==> config.mk <==
export PLATFORM = ihp-sg13g2
export DESIGN_NAME = cpu_sequencer
export DESIGN_NICKNAME = d
export VERILOG_FILES = /design/src/rtl/cpu_pkg.sv /design/src/rtl/seq_alu_counter.sv /design/src/rtl/cpu_sequencer.sv
export SDC_FILE = /design/constraint.sdc
export NUM_CORES = 1
export LEC_CHECK = 0
export BUFFER_PORTS_ARGS = -buffer_cell sg13g2_buf_2
export CAP_MARGIN = 20
export CORE_AREA = 30 30 93 96
export CTS_CLUSTER_DIAMETER = 120
export CTS_CLUSTER_SIZE = 7
export DETAILED_ROUTE_END_ITERATION = 8
export DIE_AREA = 0 0 123 126
export HOLD_SLACK_MARGIN = 0.08
export SYNTH_ARGS = -nofsm -noshare
export SYNTH_HDL_FRONTEND = slang
export SYNTH_SLANG_ARGS = --single-unit
==> constraint.sdc <==
create_clock -name clock -period 1.7 [get_ports clock]
set_input_delay 0.085 -clock clock [delete_from_list [all_inputs] [get_ports clock]]
set_output_delay 0.085 -clock clock [all_outputs]
set_load 0.05 [all_outputs]
==> src/rtl/cpu_pkg.sv <==
// Shared opcodes, state encodings and ALU function codes for the CPU control sequencer.
package cpu_pkg;

  localparam logic [3:0] OP_LOAD   = 4'd0;
  localparam logic [3:0] OP_MOV    = 4'd1;
  localparam logic [3:0] OP_ADD    = 4'd2;
  localparam logic [3:0] OP_SUB    = 4'd3;
  localparam logic [3:0] OP_XOR    = 4'd4;
  localparam logic [3:0] OP_LDPC   = 4'd5;
  localparam logic [3:0] OP_BRANCH = 4'd6;
  localparam logic [3:0] OP_AND    = 4'd7;
  localparam logic [3:0] OP_OR     = 4'd8;

  localparam logic [2:0] ALU_ADD = 3'd0;
  localparam logic [2:0] ALU_SUB = 3'd1;
  localparam logic [2:0] ALU_XOR = 3'd2;
  localparam logic [2:0] ALU_AND = 3'd3;
  localparam logic [2:0] ALU_OR  = 3'd4;

  typedef enum logic [3:0] {
    ST_IDLE   = 4'd0,
    ST_DECODE = 4'd1,
    ST_LOAD   = 4'd2,
    ST_MOVE   = 4'd3,
    ST_LDPC   = 4'd4,
    ST_BRANCH = 4'd5,
    ST_ALU_A  = 4'd6,
    ST_ALU_X  = 4'd7,
    ST_ALU_W  = 4'd8,
    ST_TRAP   = 4'd9
  } state_e;

  function automatic logic is_alu_op(input logic [3:0] op);
    return (op == OP_ADD) || (op == OP_SUB) || (op == OP_XOR) ||
           (op == OP_AND) || (op == OP_OR);
  endfunction

  function automatic logic [2:0] alu_func(input logic [3:0] op);
    logic [2:0] f;
    f = ALU_ADD;
    case (op)
      OP_SUB:  f = ALU_SUB;
      OP_XOR:  f = ALU_XOR;
      OP_AND:  f = ALU_AND;
      OP_OR:   f = ALU_OR;
      default: f = ALU_ADD;
    endcase
    return f;
  endfunction

  function automatic logic is_alu_state(input state_e s);
    return (s == ST_ALU_A) || (s == ST_ALU_X) || (s == ST_ALU_W);
  endfunction

endpackage

==> src/rtl/seq_alu_counter.sv <==
// Loadable down-counter timing the ALU execute phase; saturates at zero and
// flags terminal count.
module seq_alu_counter #(
  parameter int ALU_CYCLES = 1
) (
  input  logic clock,
  input  logic resetn,
  input  logic load_i,
  input  logic dec_i,
  output logic zero_o
);

  localparam int CW = (ALU_CYCLES < 1) ? 1 : $clog2(ALU_CYCLES + 1);
  localparam logic [CW-1:0] LOAD_VAL = CW'(ALU_CYCLES - 1);

  logic [CW-1:0] cnt_q;
  logic [CW-1:0] cnt_d;

  always_comb begin
    cnt_d = cnt_q;
    if (load_i) begin
      cnt_d = LOAD_VAL;
    end else if (dec_i && (cnt_q != '0)) begin
      cnt_d = cnt_q - CW'(1);
    end
  end

  always_ff @(posedge clock) begin
    if (!resetn) begin
      cnt_q <= '0;
    end else begin
      cnt_q <= cnt_d;
    end
  end

  assign zero_o = (cnt_q == '0);

endmodule

==> src/rtl/cpu_sequencer.sv <==
// Registered control sequencer: accepts one instruction, walks a per-opcode
// state sequence and drives datapath strobes. Optional macro: CPU_SEQ_ILLEGAL_TRAP_EN.
//
//   state  | meaning
//   IDLE   | waiting for an instruction, ready when not stalled
//   DECODE | branch on the registered opcode
//   LOAD   | write immediate to register file
//   MOVE   | register-to-register write
//   LDPC   | write register file and load PC
//   BRANCH | load PC
//   ALU_A  | load ALU A operand, arm the execute counter
//   ALU_X  | ALU execute, g_load on terminal count
//   ALU_W  | write ALU result back
//   TRAP   | illegal opcode, held until reset
module cpu_sequencer
  import cpu_pkg::*;
#(
  parameter int INSTR_W    = 16,
  parameter int ALU_CYCLES = 1
) (
  input  logic               clock,
  input  logic               resetn,
  input  logic               new_instr,
  input  logic [INSTR_W-1:0] instr,
  input  logic               stall,
  output logic               ready,
  output logic               done,
  output logic [3:0]         state,
  output logic               ir_load,
  output logic               a_load,
  output logic               g_load,
  output logic               rf_write,
  output logic               pc_load,
  output logic               imm_sel,
  output logic [2:0]         alu_op,
  output logic               illegal
);

  if (INSTR_W < 8) begin : g_bad_instr_w
    $error("cpu_sequencer: INSTR_W must be at least 8");
  end
  if (ALU_CYCLES < 1) begin : g_bad_alu_cycles
    $error("cpu_sequencer: ALU_CYCLES must be at least 1");
  end

  state_e     state_q;
  state_e     state_d;
  logic [3:0] op_q;
  logic [3:0] op_d;
  logic       run;
  logic       cnt_zero;
  logic       accept_r;
  logic       done_r;
  logic       a_load_r;
  logic       g_load_r;
  logic       rf_write_r;
  logic       pc_load_r;
  logic       imm_sel_r;

  // Only the opcode field of the instruction word is consumed here.
  logic unused_instr_bits;
  assign unused_instr_bits = ^instr[INSTR_W-5:0];

  assign run = resetn && !stall;

  always_ff @(posedge clock) begin
    if (!resetn) begin
      state_q <= ST_IDLE;
      op_q    <= '0;
    end else if (!stall) begin
      state_q <= state_d;
      op_q    <= op_d;
    end
  end

  seq_alu_counter #(
    .ALU_CYCLES(ALU_CYCLES)
  ) u_alu_counter (
    .clock  (clock),
    .resetn (resetn),
    .load_i (run && (state_q == ST_ALU_A)),
    .dec_i  (run && (state_q == ST_ALU_X)),
    .zero_o (cnt_zero)
  );

  always_comb begin
    state_d    = state_q;
    op_d       = op_q;
    accept_r   = 1'b0;
    done_r     = 1'b0;
    a_load_r   = 1'b0;
    g_load_r   = 1'b0;
    rf_write_r = 1'b0;
    pc_load_r  = 1'b0;
    imm_sel_r  = 1'b0;

    case (state_q)
      ST_IDLE: begin
        if (new_instr) begin
          accept_r = 1'b1;
          op_d     = instr[INSTR_W-1 -: 4];
          state_d  = ST_DECODE;
        end
      end
      ST_DECODE: begin
        if (op_q == OP_LOAD) begin
          state_d = ST_LOAD;
        end else if (op_q == OP_MOV) begin
          state_d = ST_MOVE;
        end else if (op_q == OP_LDPC) begin
          state_d = ST_LDPC;
        end else if (op_q == OP_BRANCH) begin
          state_d = ST_BRANCH;
        end else if (is_alu_op(op_q)) begin
          state_d = ST_ALU_A;
        end else begin
`ifdef CPU_SEQ_ILLEGAL_TRAP_EN
          state_d = ST_TRAP;
`else
          // Illegal opcode retires as a two-cycle NOP.
          done_r  = 1'b1;
          state_d = ST_IDLE;
`endif
        end
      end
      ST_LOAD: begin
        rf_write_r = 1'b1;
        imm_sel_r  = 1'b1;
        done_r     = 1'b1;
        state_d    = ST_IDLE;
      end
      ST_MOVE: begin
        rf_write_r = 1'b1;
        done_r     = 1'b1;
        state_d    = ST_IDLE;
      end
      ST_LDPC: begin
        rf_write_r = 1'b1;
        pc_load_r  = 1'b1;
        done_r     = 1'b1;
        state_d    = ST_IDLE;
      end
      ST_BRANCH: begin
        pc_load_r = 1'b1;
        done_r    = 1'b1;
        state_d   = ST_IDLE;
      end
      ST_ALU_A: begin
        a_load_r = 1'b1;
        state_d  = ST_ALU_X;
      end
      ST_ALU_X: begin
        if (cnt_zero) begin
          g_load_r = 1'b1;
          state_d  = ST_ALU_W;
        end
      end
      ST_ALU_W: begin
        rf_write_r = 1'b1;
        done_r     = 1'b1;
        state_d    = ST_IDLE;
      end
      ST_TRAP: begin
`ifdef CPU_SEQ_ILLEGAL_TRAP_EN
        state_d = ST_TRAP;
`else
        state_d = ST_IDLE;
`endif
      end
      default: state_d = ST_IDLE;
    endcase
  end

  // Strobes are suppressed while stalled so they replay exactly once on release.
  assign ready    = run && (state_q == ST_IDLE);
  assign ir_load  = run && accept_r;
  assign done     = run && done_r;
  assign a_load   = run && a_load_r;
  assign g_load   = run && g_load_r;
  assign rf_write = run && rf_write_r;
  assign pc_load  = run && pc_load_r;
  assign imm_sel  = run && imm_sel_r;
  assign state    = resetn ? state_q : ST_IDLE;
  assign alu_op   = (resetn && is_alu_state(state_q)) ? alu_func(op_q) : ALU_ADD;

`ifdef CPU_SEQ_ILLEGAL_TRAP_EN
  assign illegal = resetn && (state_q == ST_TRAP);
`else
  assign illegal = 1'b0;
`endif

endmodule

==> ihp-sg13g2_excerpts/config.mk <==
# Excerpt of ihp-sg13g2/config.mk
# The design's config.mk overrides what is set with ?=.
export DONT_USE_CELLS += \
sg13g2_lgcp_1 \
sg13g2_sighold \
sg13g2_slgcp_1 \
sg13g2_dfrbp_2
export MIN_ROUTING_LAYER    ?= Metal2
export MAX_ROUTING_LAYER    ?= Metal5
==> ihp-sg13g2_excerpts/tech.lef <==
# Excerpt of ihp-sg13g2/lef/sg13g2_tech.lef
LAYER Metal1
  TYPE ROUTING ;
  DIRECTION HORIZONTAL ;
  PITCH 0.42 ;
  WIDTH 0.16 ;
END Metal1
LAYER Metal2
  TYPE ROUTING ;
  DIRECTION VERTICAL ;
  PITCH 0.48 ;
  WIDTH 0.20 ;
END Metal2
LAYER Metal3
  TYPE ROUTING ;
  DIRECTION HORIZONTAL ;
  PITCH 0.42 ;
  WIDTH 0.20 ;
END Metal3
LAYER Metal4
  TYPE ROUTING ;
  DIRECTION VERTICAL ;
  PITCH 0.48 ;
  WIDTH 0.20 ;
END Metal4
LAYER Metal5
  TYPE ROUTING ;
  DIRECTION HORIZONTAL ;
  PITCH 0.42 ;
  WIDTH 0.20 ;
END Metal5
# Excerpt of ihp-sg13g2/lef/sg13g2_stdcell.lef
SITE CoreSite
  CLASS CORE ;
  SIZE 0.48 BY 3.78 ;
END CoreSite
==> ihp-sg13g2_excerpts/setRC.tcl <==
# Excerpt of ihp-sg13g2/setRC.tcl
# Resistance in kohm and capacitance in pF, per um of wire. Final timing uses extracted values instead.
set_layer_rc -layer Metal2 -resistance 2.53519E-03 -capacitance 1.69121E-04
set_layer_rc -layer Metal3 -resistance 1.54329E-03 -capacitance 1.82832E-04
set_layer_rc -layer Metal4 -resistance 6.31424E-04 -capacitance 1.66454E-04
set_layer_rc -layer Metal5 -resistance 6.84051E-04 -capacitance 8.57431E-05
set_wire_rc -signal -resistance 2.07259E-03 -capacitance 1.73072E-04
set_wire_rc -clock -resistance 2.48603E-03 -capacitance 1.44812E-04
==> ihp-sg13g2_excerpts/cells.lib <==
/* An excerpt, not the whole library; the values are those that the flow read. Cells: for some kinds
   of gate, the type with the most total area after synthesis (run 1). Some cells of the worst setup
   path after synthesis (run 1) are included. Some of that path's arcs have their delay table, with
   only the index points near the path's slews and loads. Other cells, attributes and tables are
   omitted. */
/* ihp-sg13g2/lib/sg13g2_stdcell_typ_1p20V_25C.lib */
library (sg13g2_stdcell_typ_1p20V_25C) {
  delay_model : table_lookup;
  capacitive_load_unit (1,pf);
  leakage_power_unit : "1pW";
  time_unit : "1ns";
  voltage_unit : "1V";
  nom_temperature : 25;
  nom_voltage : 1.2;
  operating_conditions (sg13g2_stdcell_typ_1p20V_25C) {
    process : 1;
    temperature : 25;
    voltage : 1.2;
  }
  lu_table_template (TIMING_DELAY_7x7ds1) {
    variable_1 : input_net_transition;
    variable_2 : total_output_net_capacitance;
  }
  cell (sg13g2_a21oi_1) {
    area : 9.072;
    cell_leakage_power : 114.477;
    pin (Y) {
      direction : "output";
      function : "!((A1*A2)+B1)";
      max_capacitance : 0.3;
    }
    pin (A1) {
      direction : "input";
      capacitance : 0.00301392;
    }
    pin (A2) {
      direction : "input";
      capacitance : 0.00304949;
    }
    pin (B1) {
      direction : "input";
      capacitance : 0.00287829;
    }
  }
  cell (sg13g2_buf_2) {
    area : 9.072;
    pin (X) {
      direction : "output";
      function : "A";
      max_capacitance : 0.6;
      timing () {
        related_pin : "A";
        timing_sense : positive_unate;
        timing_type : combinational;
        cell_rise (TIMING_DELAY_7x7ds1) {
          index_1 ("0.0186, 0.0966");
          index_2 ("0.001, 0.0468, 0.078");
          values ( \
            "0.0560683, 0.126202, 0.169967", \
            "0.0935084, 0.164723, 0.20844" \
          );
        }
      }
    }
    pin (A) {
      direction : "input";
      capacitance : 0.00261926;
    }
  }
  cell (sg13g2_dfrbpq_1) {
    area : 48.9888;
    cell_leakage_power : 510.516;
    pin (Q) {
      direction : "output";
      function : "IQ";
      max_capacitance : 0.3;
      timing () {
        related_pin : "CLK";
        timing_sense : non_unate;
        timing_type : rising_edge;
        cell_rise (TIMING_DELAY_7x7ds1) {
          index_1 ("0.0186, 0.0966, 0.174");
          index_2 ("0.001, 0.0234, 0.039");
          values ( \
            "0.156312, 0.221556, 0.264872", \
            "0.193883, 0.259702, 0.303134", \
            "0.219552, 0.28525, 0.328671" \
          );
        }
      }
    }
    pin (CLK) {
      direction : "input";
      capacitance : 0.00276968;
    }
    pin (D) {
      direction : "input";
      capacitance : 0.00141962;
    }
    pin (RESET_B) {
      direction : "input";
      capacitance : 0.00508666;
    }
    ff (IQ,IQN) {
      clear : "RESET_B'";
      clocked_on : "CLK";
      next_state : "D";
    }
  }
  cell (sg13g2_nand3b_1) {
    area : 12.7008;
    pin (Y) {
      direction : "output";
      function : "!(!A_N*B*C)";
      max_capacitance : 0.3;
      timing () {
        related_pin : "C";
        timing_sense : negative_unate;
        timing_type : combinational;
        cell_fall (TIMING_DELAY_7x7ds1) {
          index_1 ("0.0186, 0.0966");
          index_2 ("0.001, 0.0234");
          values ( \
            "0.0602347, 0.196311", \
            "0.0852217, 0.226951" \
          );
        }
      }
    }
    pin (A_N) {
      direction : "input";
      capacitance : 0.00222256;
    }
    pin (B) {
      direction : "input";
      capacitance : 0.00297309;
    }
    pin (C) {
      direction : "input";
      capacitance : 0.00298984;
    }
  }
  cell (sg13g2_nor3_1) {
    area : 9.072;
    cell_leakage_power : 95.0841;
    pin (Y) {
      direction : "output";
      function : "!(A+B+C)";
      max_capacitance : 0.3;
    }
    pin (A) {
      direction : "input";
      capacitance : 0.00301098;
    }
    pin (B) {
      direction : "input";
      capacitance : 0.00302226;
    }
    pin (C) {
      direction : "input";
      capacitance : 0.00289876;
    }
  }
  cell (sg13g2_nor4_1) {
    area : 10.8864;
    pin (Y) {
      direction : "output";
      function : "!(A+B+C+D)";
      max_capacitance : 0.3;
      timing () {
        related_pin : "C";
        timing_sense : negative_unate;
        timing_type : combinational;
        cell_rise (TIMING_DELAY_7x7ds1) {
          index_1 ("0.0966, 0.174, 0.3294");
          index_2 ("0.0234, 0.039, 0.0648");
          values ( \
            "0.390387, 0.574334, 0.877756", \
            "0.414868, 0.598958, 0.902999", \
            "0.464243, 0.65016, 0.954189" \
          );
        }
      }
    }
    pin (A) {
      direction : "input";
      capacitance : 0.00298675;
    }
    pin (B) {
      direction : "input";
      capacitance : 0.003003;
    }
    pin (C) {
      direction : "input";
      capacitance : 0.00297233;
    }
    pin (D) {
      direction : "input";
      capacitance : 0.00283259;
    }
  }
}
======== Yosys cells after proc, flatten, opt, wreduce, memory -nomap -nowiden ========
Index checks and enable logic that the tools add are counted.
word-level totals
  flip-flop bits (word level) ............. 9
  input port bits ......................... 20
  output and inout port bits .............. 16
  word-level logic and storage cells ...... 77
cells by class
  $add $sub $neg .......................... 1
  eq/ne operators ......................... 18
  mux-type cells .......................... 25
  bitwise operators ....................... 2
  reductions and logical operators ........ 28
operators with widths
  cell                                                  number
  equality test 4 x 3 -> 1 bit (second input constant)  8
  two-way mux 3 bit                                     6
  equality test 4 x 2 -> 1 bit (second input constant)  4
  one-hot mux 4 bit (4 select lines)                    1
  logical AND 1 bit                                     13
  two-way mux 1 bit                                     13
  two-way mux 4 bit                                     3
  one-hot mux 3 bit (4 select lines)                    1
  equality test 4 x 1 -> 1 bit (second input constant)  2
  equality test 4 bit (second input constant)           2
  logical NOT 4 bit                                     2
  logical OR 1 bit                                      6
  AND reduction 3 bit                                   2
  OR reduction 5 bit                                    1
  != test 2 bit (second input constant)                 2
  OR reduction 2 bit                                    2
  OR reduction 4 bit                                    1
  inverter 1 bit                                        2
  one-hot mux 1 bit (2 select lines)                    1
  logical NOT 1 bit                                     1
  subtractor 1 bit (second input constant)              1

======== Depth between registers and ports, before layout ========
Gate-level depths: netlist (run 1).
  word-level depth ........................ 12
  mapped depth ............................ 6
  gate-level depth less buffers ........... 4

======== Hierarchy ========
From an unflattened synthesis (run 1), not the netlist that was laid out.
unflattened totals
  cells, all modules ...................... 104
  area total of the unflattened synthesis .. 1377.1 um2
modules (own cells, without submodules)
  module           instances  cells each  area each (um2)  seq. area each (um2)
  cpu_sequencer    1          99          1282.7           391.9
  seq_alu_counter  1          5           94.3             49.0

======== Worst setup path after synthesis (run 1) ========
OpenSTA, ideal clock, no wires.
  kind .................................... reg-to-output
  start ................................... reg state_q[1]
  end ..................................... out g_load
  arrival time ............................ 1163 ps
  data required time ...................... 1615 ps
  slack ................................... 452 ps
  cell stages (with the launch flop) ...... 4
  path buffers ............................ 1
  path through ............................ dfrbpq_1 buf_2 nand3b_1 nor4_1
between the ends
  longest elaborated chain between the ends .. 3
ends and longest elaborated chain
  item                          line                  source
  from (decl)                   cpu_sequencer.sv:46   state_e state_q;
  from (signal assigned)        cpu_sequencer.sv:71   state_q <= state_d;
  equality test 4 x 3 -> 1 bit  cpu_sequencer.sv:97   case (state_q)
  two-way mux 1 bit             cpu_sequencer.sv:97
  logical AND 1 bit             cpu_sequencer.sv:179  assign g_load = run && g_load_r;
  to (decl)                     cpu_sequencer.sv:31   output logic g_load,
No other way between the ends.

======== Worst setup path after layout (run 1) ========
  start ................................... reg state_q[2]
  end ..................................... out ir_load
between the ends
  longest elaborated chain between the ends .. 3
ends and longest elaborated chain
  item               line                  source
  logical NOT 4 bit  cpu_sequencer.sv:97
  two-way mux 1 bit  cpu_sequencer.sv:97
  logical AND 1 bit  cpu_sequencer.sv:176  assign ir_load = run && accept_r;
  to (decl)          cpu_sequencer.sv:29   output logic ir_load,
No other way between the ends.

======== The excerpt's cells in the synthesized netlist (run 1) ========
cells by type
  library cell      number  total area (um2)
  dfrbpq_1          9       440.9
  a21oi_1           9       81.6
  nor3_1            9       81.6
  nand3b_1          3       38.1
  nor4_1            2       21.8
  buf_2             1       9.1
  other types (21)  63      647.7
  all cells         96      1320.8

======== Cell delays on the worst setup path before layout (run 1) ========
OpenSTA, ideal clock, no wires.
start of the path
  kind .................................... reg-to-output
  launch clock arrival .................... 0.0000 ns
arc by arc
  library cell  arc       edge in and out  input slew (ns)  output load (pF)  arc delay (ns)  output arrival (ns)
  dfrbpq_1      CLK to Q  rise to rise     0.0000           0.0084            0.1687          0.1687
  buf_2         A to X    rise to rise     0.0454           0.0295            0.1128          0.2815
  nand3b_1      C to Y    rise to fall     0.0710           0.0145            0.1611          0.4426
  nor4_1        C to Y    fall to rise     0.1500           0.0500            0.7209          1.1635
end of the path
  arrival time ............................ 1.1635 ns
  data required time ...................... 1.6150 ns
  slack ................................... 0.4515 ns

==> out/metrics.csv, run 1 <==
metric,value,unit
run status,"finished, final reports clean",
Clock Skew,0.000529,ns
synth unique cells,27,
DR iter-0 viols,42,
port buffer count,22,
clk sinks,9,
fin crit period,1.29,ns
Reg power frac,0.590,
type of the worst setup path,flip-flop to output port,
wire length on Metal4,40,µm
P per Cell Area,351,nW/µm²
vias in the first global route,673,
most used flip-flop cell after synthesis,dfrbpq_1,
"top cells by count, synth","10 x nor2_1, 9 x a21oi_1, 9 x dfrbpq_1, 9 x nor3_1",
Placer Congestion,0.540,
CP max stage delay,0.30,ns
total track usage,0.0253,
Layout Nets,149,
Synth-to-Final Area Change,16.1,%
Metal3 wire len,1.42,mm
Worst-Skew Late Latency,0.16,ns
CTS Hold Bufs,0,
main combinational cell family by area after synthesis,simple AND/OR/NAND/NOR gates,
Metal2 wire length,1.45,mm
initial core utilization,0.329,
initial antenna violation count,0,
Pleak,157,nW
CP Launch Type,flip-flop,
crit share post-route,0.761,
Slew headroom,0.889,
Avg Synthesized Cell Area,13.8,µm²
Yosys Warn Count,1,
max cap viols,0,
Worst path slowest cell,nand3b_1,
worst slew pin tran,0.279,ns
XOR/XNOR Fraction of Synth Area,0.0110,
routed length per instance,22.7,µm
die height,126,µm
Sw Ratio,0.268,
Root Buffer,buf_2,
WP data arrival,1.21,ns
TAP cells,0,
top area cells in the synthesized netlist,"dfrbpq_1 33%, a21oi_1 6.2%, nor3_1 6.2%",
Final Hold Fails,0,
Yosys reg bits,9,
type of destination of the critical path,output port,
clock tree from TritonCTS,done,
Final Setup Violations,0,
num rows,17,
Worst Path Required,1.62,ns
CP bufs+invs,1,
max-fanout violation count,0,
hold path cells,2,
largest area contributor in the netlist,dfrbpq_1,
mux cell area share after synthesis,0.0549,
Worst Hold Class,input port to flip-flop,
deepest clock path buffer count,2,
Clock Power Share,0.161,
crit path cell chain,"nor4_2, nand3b_1, nor2_1, buf_2",
Int Pwr,0.393,mW
placed insts,124,
top cell type's share of synthesized area,0.334,
Residual DRC,0,
Die X,123,µm
Worst path top cell family by delay,simple AND/OR/NAND/NOR gates,
Crit path depth,4,
Final Instance Count excl. Fillers,128,
crit-path max FO,7,
Ports,36,
share of cells above drive strength 1,0.211,
Final Max Slew Viols,0,
Fmax,773,MHz
setup bufs post-CTS,0,
TritonCTS Buffers,3,
Net Sw Power,0.144,mW
cells after synthesis,96,
DR vias,715,
first-pass GRT wire length,4.31,mm
Peak VDD IR,0.00231,V
Final HPWL DP,2.45,mm
final wirelength,2.91,mm
H-tree levels,1,
Register-to-Register Path Depth,4,
Fin Setup TNS,0,ns
Core Region,4010,µm²
clk slew on worst S/H paths,0.06,ns
antenna cell count,0,
register area share after synthesis,0.334,
GR Overflow Total,0,
cell with the most instances after synthesis,nor2_1,
Resize count post-CTS,0,
vias per std cell,5.59,
drt first pass iters,4,
DRT antenna net count,0,
post-synthesis cell area,1320,µm²
Comb pwr share,0.249,
RSZ-0062 raised after global routing,no,
post-synthesis simple-gate area fraction,0.310,
max layer used,Metal4,
Die Footprint,15500,µm²
post-synthesis compound-gate area fraction,0.163,
largest net degree at the start of global routing,8,
## layer usage
layer | track usage | vias to the layer above
Metal2 | 0.0589 | 316
Metal3 | 0.0441 | 12
Metal1 | - | 387
Metal4 | 0 | 0
Metal5 | 0 | -
## area by class of cell
type | instances | area, µm²
clock inverters | 1 | 5.44
repair buffers | 27 | 236
clock buffers | 3 | 27.2
fillers | 278 | 2480
inverters | 7 | 38.1
multi-input cells | 71 | 713
flip-flops and latches | 9 | 441
tie cells | 10 | 72.6
## worst paths after layout
check / startpoint / endpoint / slack, ns
setup / recovery: state_q[2] / ir_load / 0.41
hold / removal: resetn / op_q[0] / 0.11
setup reg to reg: state_q[2] / op_q[1] / 0.53
hold reg to reg: u_alu_counter.cnt_q / u_alu_counter.cnt_q / 0.33
## flip-flops by register name, summed over array words and instances (netlist names)
name	cells
op_q	4
u_alu_counter.cnt_q	1
state_q	4
## logic make-up after synthesis
logic type	Yosys count
xor+xnor	1
other cells	2
compound gates	22
flops	9
mux	4
simple gates	44
buf+inv	14
## through the flow
step                hold slack [ns]  power, mW  utilization  cell area, µm²  worst slack, ns
finish                        0.107      0.537        0.382            1530            0.406
global route                  0.101      0.561        0.382            1530            0.295
CTS                           0.106      0.541        0.382            1530            0.397
detailed placement            0.285      0.455        0.374            1500            0.565
global placement              0.283      0.454        0.374            1500            0.570
floorplan                     0.203      0.434            -            1380            0.452
## cells in the final DEF (no fill, tap or decap), drive strengths merged, types with 4 or more instances in the layout
cell    netlist  routed
nor3          9       9
and2          8       8
buf           7      30
nand2b        4       4
nor2         10      10
o21ai         8       8
tiehi         1       9
inv           7       8
a21oi         9       9
dfrbpq        9       9
mux2          4       4
## power by group through the flow
stage	Clock, mW	Combinational (mW)	Sequential (mW)
3_3_place_gp	0	0.132	0.322
4_1_cts	0.0904	0.134	0.317
3_5_place_dp	0	0.133	0.322
6_report	0.0863	0.134	0.317
2_1_floorplan	0	0.118	0.316
5_1_grt	0.0973	0.145	0.318
(Power assumes the default switching activity.)
==> inputs of run 2 (changes only) <==
==> constraint.sdc (replaced) <==
create_clock -name clock -period 1.3 [get_ports clock]
set_input_delay 0.065 -clock clock [delete_from_list [all_inputs] [get_ports clock]]
set_output_delay 0.065 -clock clock [all_outputs]
set_load 0.05 [all_outputs]
==> run 2 against run 1 <==
  * Power grew 32%
  * Critical path depth is 2 higher
  * Routed wire length rose by 3.2%
  * Flip-flop and latch count did not move
  * Setup slack worse by 0.30 ns
  * Combinational power increased by 36%
  * Cell count rose by 2.3%
  * First-iteration DRC count increased by 100%
  * Clock power rose by 30%
  * Sequential share of layout area is 0.42 points lower
  * Critical path type unchanged
  * Critical endpoint is now alu_op[0]
  * Largest cell class unchanged
==> out/metrics.csv, run 2 (synthesis gave the netlist of run 1 again) <==
metric,value,unit,change
run status,"finished, final reports clean",,
Register-to-Register Path Depth,5,,+1
worst slew pin tran,0.203,ns,-0.0766 ns
Largest regs,"op_q: 4 flops, state_q: 4 flops, u_alu_counter.cnt_q: 1 flops",,
Final Setup Violations,0,,unchanged
Fin Setup TNS,0,ns,unchanged
type of destination of the critical path,output port,,
largest net degree at the start of global routing,9,,+1
Final HPWL DP,2.50,mm,+2.2%
TritonCTS Buffers,3,,unchanged
Peak VDD IR,0.00405,V,+75%
clk slew on worst S/H paths,0.06,ns,about the same
Final Hold Fails,0,,unchanged
"Cell Area, Placed",1520,µm²,+0.97%
clock tree from TritonCTS,done,,
r2r endpoint,op_q[2],,
Crit. Startpoint,state_q[3],,
antenna cell count,0,,unchanged
fin crit period,1.19,ns,
Worst path slowest cell,dfrbpq_2,,
initial antenna violation count,0,,unchanged
Slew headroom,0.919,,+0.0305
Synth-to-Final Area Change,18.3,%,
DR vias,728,,+1.8%
initial core utilization,0.329,,unchanged
"most common cell after layout, fill and taps aside",buf_2,,
Final Instance Count excl. Fillers,131,,+2.3%
H-tree levels,1,,unchanged
vias per std cell,5.56,,-0.51%
Net Sw Power,0.192,mW,+33%
crit share post-route,0.918,,
DR iter-0 viols,84,,+100%
Core Region,4010,µm²,unchanged
Worst Hold Class,input port to flip-flop,,
GR Overflow Total,0,,unchanged
max cap viols,0,,unchanged
clk sinks,9,,unchanged
Die X,123,µm,unchanged
Residual DRC,0,,unchanged
crit-path max FO,7,,unchanged
Comb pwr share,0.256,,+0.007
Worst-Skew Late Latency,0.16,ns,about the same
Root Buffer,buf_2,,
num rows,17,,unchanged
"commonest non-fill, non-tap cells in the layout","24 x buf_2, 10 x nor2_1, 9 x nor3_1, 9 x a21oi_1, 9 x tiehi",,
Worst Path Required,1.24,ns,-0.38 ns
TAP cells,0,,unchanged
crit path to,alu_op[0],,
routed length per instance,22.9,µm,+0.80%
Ports,36,,unchanged
Placer Congestion,0.535,,-0.91%
placed insts,126,,+1.6%
r2r startpoint,state_q[1],,
final instance area,1560,µm²,+1.9%
P per Cell Area,454,nW/µm²,+30%
die height,126,µm,unchanged
Clock Power Share,0.158,,-0.003
Sw Ratio,0.270,,+0.00178
Final Max Slew Viols,0,,unchanged
share of cells above drive strength 1,0.214,,+0.00280
first-pass GRT wire length,4.68,mm,+8.5%
WP data arrival,1.13,ns,-0.08 ns
total track usage,0.0272,,+0.00187
crit path cell chain,"buf_1, nand3b_1, inv_1, o21ai_1, nor3_1, buf_2",,
vias in the first global route,739,,+9.8%
CP Launch Type,flip-flop,,
CP max stage delay,0.23,ns,-0.07 ns
drt first pass iters,4,,unchanged
Die Footprint,15500,µm²,unchanged
final wirelength,3.00,mm,+3.2%
port buffer count,22,,unchanged
DRT antenna net count,0,,unchanged
deepest clock path buffer count,2,,unchanged
Reg power frac,0.586,,-0.004
reg2reg setup slack,0.25,ns,-0.28 ns
Int Pwr,0.518,mW,+32%
Clock Skew,0.00141,ns,+0.000883 ns
max-fanout violation count,0,,unchanged
Layout Nets,152,,+2.0%
Fmax,838,MHz,
RSZ-0062 raised after global routing,no,,
type of the worst setup path,flip-flop to output port,,
Pleak,156,nW,-0.89%
==> run 2: cell types whose count changed in the layout (fill, tap and decap cells not counted) <==
cell	before	now
buf_1	5	8
buf_2	25	24
buf_4	0	1
dfrbpq_1	9	8
dfrbpq_2	0	1
==> run 2: layout make-up <==
type	count	area [µm²]
timing repair buffer	30	263
tie	10	72.6
inverter	7	38.1
sequential	9	443
fill	276	2450
multi-input combinational	71	713
clock buffer	3	27.2
clock inverter	1	5.44
==> run 2: worst max-delay path: cells and delay by family (launching register included) <==
| family | cells | cell delay (ns) |
|---|---|---|
| flip-flops | 1 | 0.23 |
| AND/OR/NAND/NOR | 2 | 0.25 |
| AO/OA/AOI/OAI | 1 | 0.13 |
| buffers and inverters | 3 | 0.36 |
==> run 2: per-stage QoR <==
step	worst slack, ns	power [mW]	utilization	hold WS, ns
global route	0.00539	0.742	0.390	0.122
finish	0.107	0.710	0.390	0.115
global placement	0.248	0.595	0.378	0.277
detailed placement	0.200	0.600	0.378	0.284
floorplan	0.0715	0.567	-	0.183
CTS	0.0583	0.711	0.386	0.109
==> run 2: how the worst min path moves through the flow <==
| stage | start | endpoint | slack [ns] | cells after the start |
|---|---|---|---|---|
| 6_report | stall | u_alu_counter.cnt_q | 0.12 | 3 |
| 5_1_grt | resetn | state_q[1] | 0.12 | 3 |
| 3_3_place_gp | stall | u_alu_counter.cnt_q | 0.28 | 3 |
| 4_1_cts | stall | u_alu_counter.cnt_q | 0.11 | 3 |
| 2_1_floorplan | stall | u_alu_counter.cnt_q | 0.18 | 2 |
| 3_5_place_dp | stall | u_alu_counter.cnt_q | 0.28 | 3 |
==> run 2: power groups by stage <==
stage	clock [mW]	combinational, mW	sequential (mW)
finish	0.112	0.182	0.416
global route	0.126	0.198	0.418
CTS	0.117	0.179	0.415
detailed placement	0	0.178	0.421
global placement	0	0.175	0.421
floorplan	0	0.154	0.413
==> run 2: what timing repair did <==
item	4_1_cts	5_1_grt
endpoints found under the setup margin	0	5
setup buffers	0	1
resized for setup	0	2
hold buffers	0	0
==> run 2: per-layer routing <==
layer,up-vias,wire length [µm],track usage
Metal5,-,0,0
Metal1,391,-,-
Metal4,0,72,0
Metal2,320,1480,0.0657
Metal3,17,1450,0.0455
==> inputs of run 3 (changes only) <==
--- a/config.mk
+++ b/config.mk
@@ -13,6 +13,8 @@
 export DETAILED_ROUTE_END_ITERATION = 8
 export DIE_AREA = 0 0 123 126
 export HOLD_SLACK_MARGIN = 0.08
+export MAX_ROUTING_LAYER = Metal4
 export SYNTH_ARGS = -nofsm -noshare
 export SYNTH_HDL_FRONTEND = slang
+export SYNTH_HIERARCHICAL = 1
 export SYNTH_SLANG_ARGS = --single-unit
==> run 3 against run 2 <==
  * Setup slack worse by 0.0078 ns
  * Highest routed layer unchanged
  * Count of clock-buffer cells in the layout unchanged
  * Clock power increased by 7%
  * Critical path type unchanged
  * Synthesized area increased by 4.3%
  * Cell count up 4.6%
==> out/metrics.csv, run 3 <==
metric,value,unit,change
fin crit period,1.20,ns,+0.00784 ns
type of the worst setup path,flip-flop to output port,,
Net Sw Power,0.203,mW,+6.1%
TritonCTS Buffers,3,,unchanged
"commonest non-fill, non-tap cells in the layout","25 x buf_2, 14 x nor2_1, 9 x tiehi",,
Multi-input gate area,787,µm²,+10%
die height,126,µm,unchanged
reg2reg setup slack,0.21,ns,-0.04 ns
WP data arrival,1.14,ns,about the same
Core Region,4010,µm²,unchanged
Fmax,833,MHz,-0.65%
max-fanout violation count,0,,unchanged
clk slew on worst S/H paths,0.07,ns,about the same
initial core utilization,0.343,,+0.0140
vias per std cell,5.42,,-2.4%
Residual DRC,0,,unchanged
Final Setup Violations,0,,unchanged
most used flip-flop cell after synthesis,dfrbpq_1,,
main combinational cell family by area after synthesis,simple AND/OR/NAND/NOR gates,,
largest net degree at the start of global routing,9,,unchanged
DR iter-0 viols,49,,-42%
run status,"finished, final reports clean",,
port buffer count,22,,unchanged
Clock Power Share,0.164,,+0.006
deepest clock path buffer count,2,,unchanged
P per Cell Area,445,nW/µm²,-2.1%
antenna cell count,0,,unchanged
Comb pwr share,0.262,,+0.006
first-pass GRT wire length,4.81,mm,+2.8%
r2r endpoint,op_q[2],,
Fill cells,275,,-0.36%
Sw Ratio,0.280,,+0.00952
Crit. Startpoint,state_q[1],,
num rows,17,,unchanged
max cap viols,0,,unchanged
vias in the first global route,721,,-2.4%
crit path to,a_load,,
Pleak,151,nW,-2.8%
Final Hold Fails,0,,unchanged
Clock Skew,0.0169,ns,+0.0155 ns
Final Max Slew Viols,0,,unchanged
post-synthesis compound-gate area fraction,0.137,,-0.0264
Worst-Skew Late Latency,0.17,ns,about the same
cell with the most instances after synthesis,nor2_1,,
Die Footprint,15500,µm²,unchanged
r2r startpoint,state_q[2],,
Root Buffer,buf_2,,
Placer Congestion,0.659,,+23%
total track usage,0.0392,,+0.0121
worst slew pin tran,0.178,ns,-0.0247 ns
cells after synthesis,104,,+8.3%
mux cell area share after synthesis,0.0659,,+0.0109
Ports,36,,unchanged
final wirelength,3.21,mm,+6.9%
clk sinks,9,,unchanged
register area share after synthesis,0.320,,-0.0136
"most common cell after layout, fill and taps aside",buf_2,,
Yosys Warn Count,4,,+3
Synth-to-Final Area Change,18.7,%,
post-synthesis simple-gate area fraction,0.358,,+0.0479
top cell type's share of synthesized area,0.320,,-0.0136
XOR/XNOR Fraction of Synth Area,0.0105,,-0.000449
Reg power frac,0.574,,-0.012
Int Pwr,0.524,mW,+1.1%
Fin Setup TNS,0,ns,unchanged
TAP cells,0,,unchanged
Yosys reg bits,9,,unchanged
Die X,123,µm,unchanged
Seq. cell area,443,µm²,unchanged
routed length per instance,23.4,µm,+2.2%
RSZ-0062 raised after global routing,no,,
Largest regs,"op_q: 4 flops, state_q: 4 flops, u_alu_counter/cnt_q: 1 flops",,
share of cells above drive strength 1,0.234,,+0.0198
DR vias,743,,+2.1%
Final HPWL DP,2.54,mm,+1.7%
largest area contributor in the netlist,dfrbpq_1,,
synth unique cells,31,,+15%
CP Launch Type,flip-flop,,
H-tree levels,1,,unchanged
"top cells by count, synth","14 x nor2_1, 9 x dfrbpq_1, 8 x o21ai_1",,
drt first pass iters,4,,unchanged
Peak VDD IR,0.00241,V,-41%
Slew headroom,0.929,,+0.00986
crit share post-route,0.924,,+0.00603
type of destination of the critical path,output port,,
initial antenna violation count,0,,unchanged
Worst Path Required,1.24,ns,about the same
Worst Hold Class,input port to flip-flop,,
Register-to-Register Path Depth,5,,unchanged
GR Overflow Total,0,,unchanged
Setup WS pre-CTS,0.203,ns,+0.00263 ns
DRT antenna net count,0,,unchanged
Setup WS post-layout,0.0989,ns,-0.00784 ns
Layout Nets,158,,+3.9%
crit-path max FO,7,,unchanged
Util after Layout,0.408,,+0.0181
Avg Synthesized Cell Area,13.2,µm²,-3.8%
post-synthesis cell area,1380,µm²,+4.3%
top area cells in the synthesized netlist,"dfrbpq_1 32%, nor2_1 7.4%, mux2_1 6.6%",,
clock tree from TritonCTS,done,,
## run 3: changes by cell type after synthesis, sizes merged, moves of 2 or more
cell	before	now
nor3	9	5
nand2	2	5
and2	8	6
a21oi	9	7
or2	1	3
nor2b	3	6
nor2	10	14
## run 3: worst min-delay path by stage
stage | startpoint | endpoint | cells past startpoint
6_report | resetn | op_q[0] | 2
5_1_grt | resetn | op_q[1] | 2
4_1_cts | resetn | op_q[0] | 2
3_5_place_dp | u_alu_counter/cnt_q | u_alu_counter/cnt_q | 2
3_3_place_gp | u_alu_counter/cnt_q | u_alu_counter/cnt_q | 2
2_1_floorplan | resetn | u_alu_counter/cnt_q | 2
## run 3: cells by family after synthesis
logic type	count (synthesis)
other	3
AOI/OAI and AO/OA	19
DFF	9
muxes	5
buffers and inverters	15
xor gates and xnor gates	1
and+or+nand+nor	52
## run 3: metrics by stage
step	cell area (µm²)	hold WS (ns)	cells	total power, mW
floorplan	1430	0.163	111	0.570
global route	1630	0.0965	137	0.761
CTS	1630	0.0965	136	0.732
finish	1630	0.0932	137	0.728
detailed placement	1590	0.281	132	0.612
global placement	1590	0.282	132	0.608
## run 3: layer usage
layer   up-vias  wire (µm)  GRT usage
Metal2      322       1640     0.0678
Metal5        -          0          -
Metal1      405          -          -
Metal4        0         55          0
Metal3       16       1510     0.0473
## run 3: critical path: stages (launching register included)
cell and delay [ns]:
dfrbpq_1 0.27, nand3b_1 0.19, buf_1 0.11, or2_1 0.13
nor2_1 0.11, buf_2 0.18
## run 3: cell type report
type,instances,share of cell area
clock buffers,3,0.0166
clock inverters,1,0.00333
inverters,8,0.0300
multi-input cells,77,0.482
flip-flops and latches,9,0.271
tie cells,10,0.0444
repair buffers,29,0.153
## run 3: power groups by stage
stage	combinational, mW	sequential [mW]	clock (mW)
after CTS	0.190	0.416	0.126
after detailed placement	0.189	0.423	0
after global placement	0.186	0.422	0
after global routing	0.206	0.419	0.136
after floorplan	0.157	0.413	0
final	0.191	0.417	0.120
## run 3: repair_timing
| action | 4_1_cts | 5_1_grt |
|---|---|---|
| gates resized for setup | 0 | 1 |
| setup buffers | 0 | 1 |
| hold buffers | 0 | 0 |
| setup endpoints to repair | 0 | 3 |
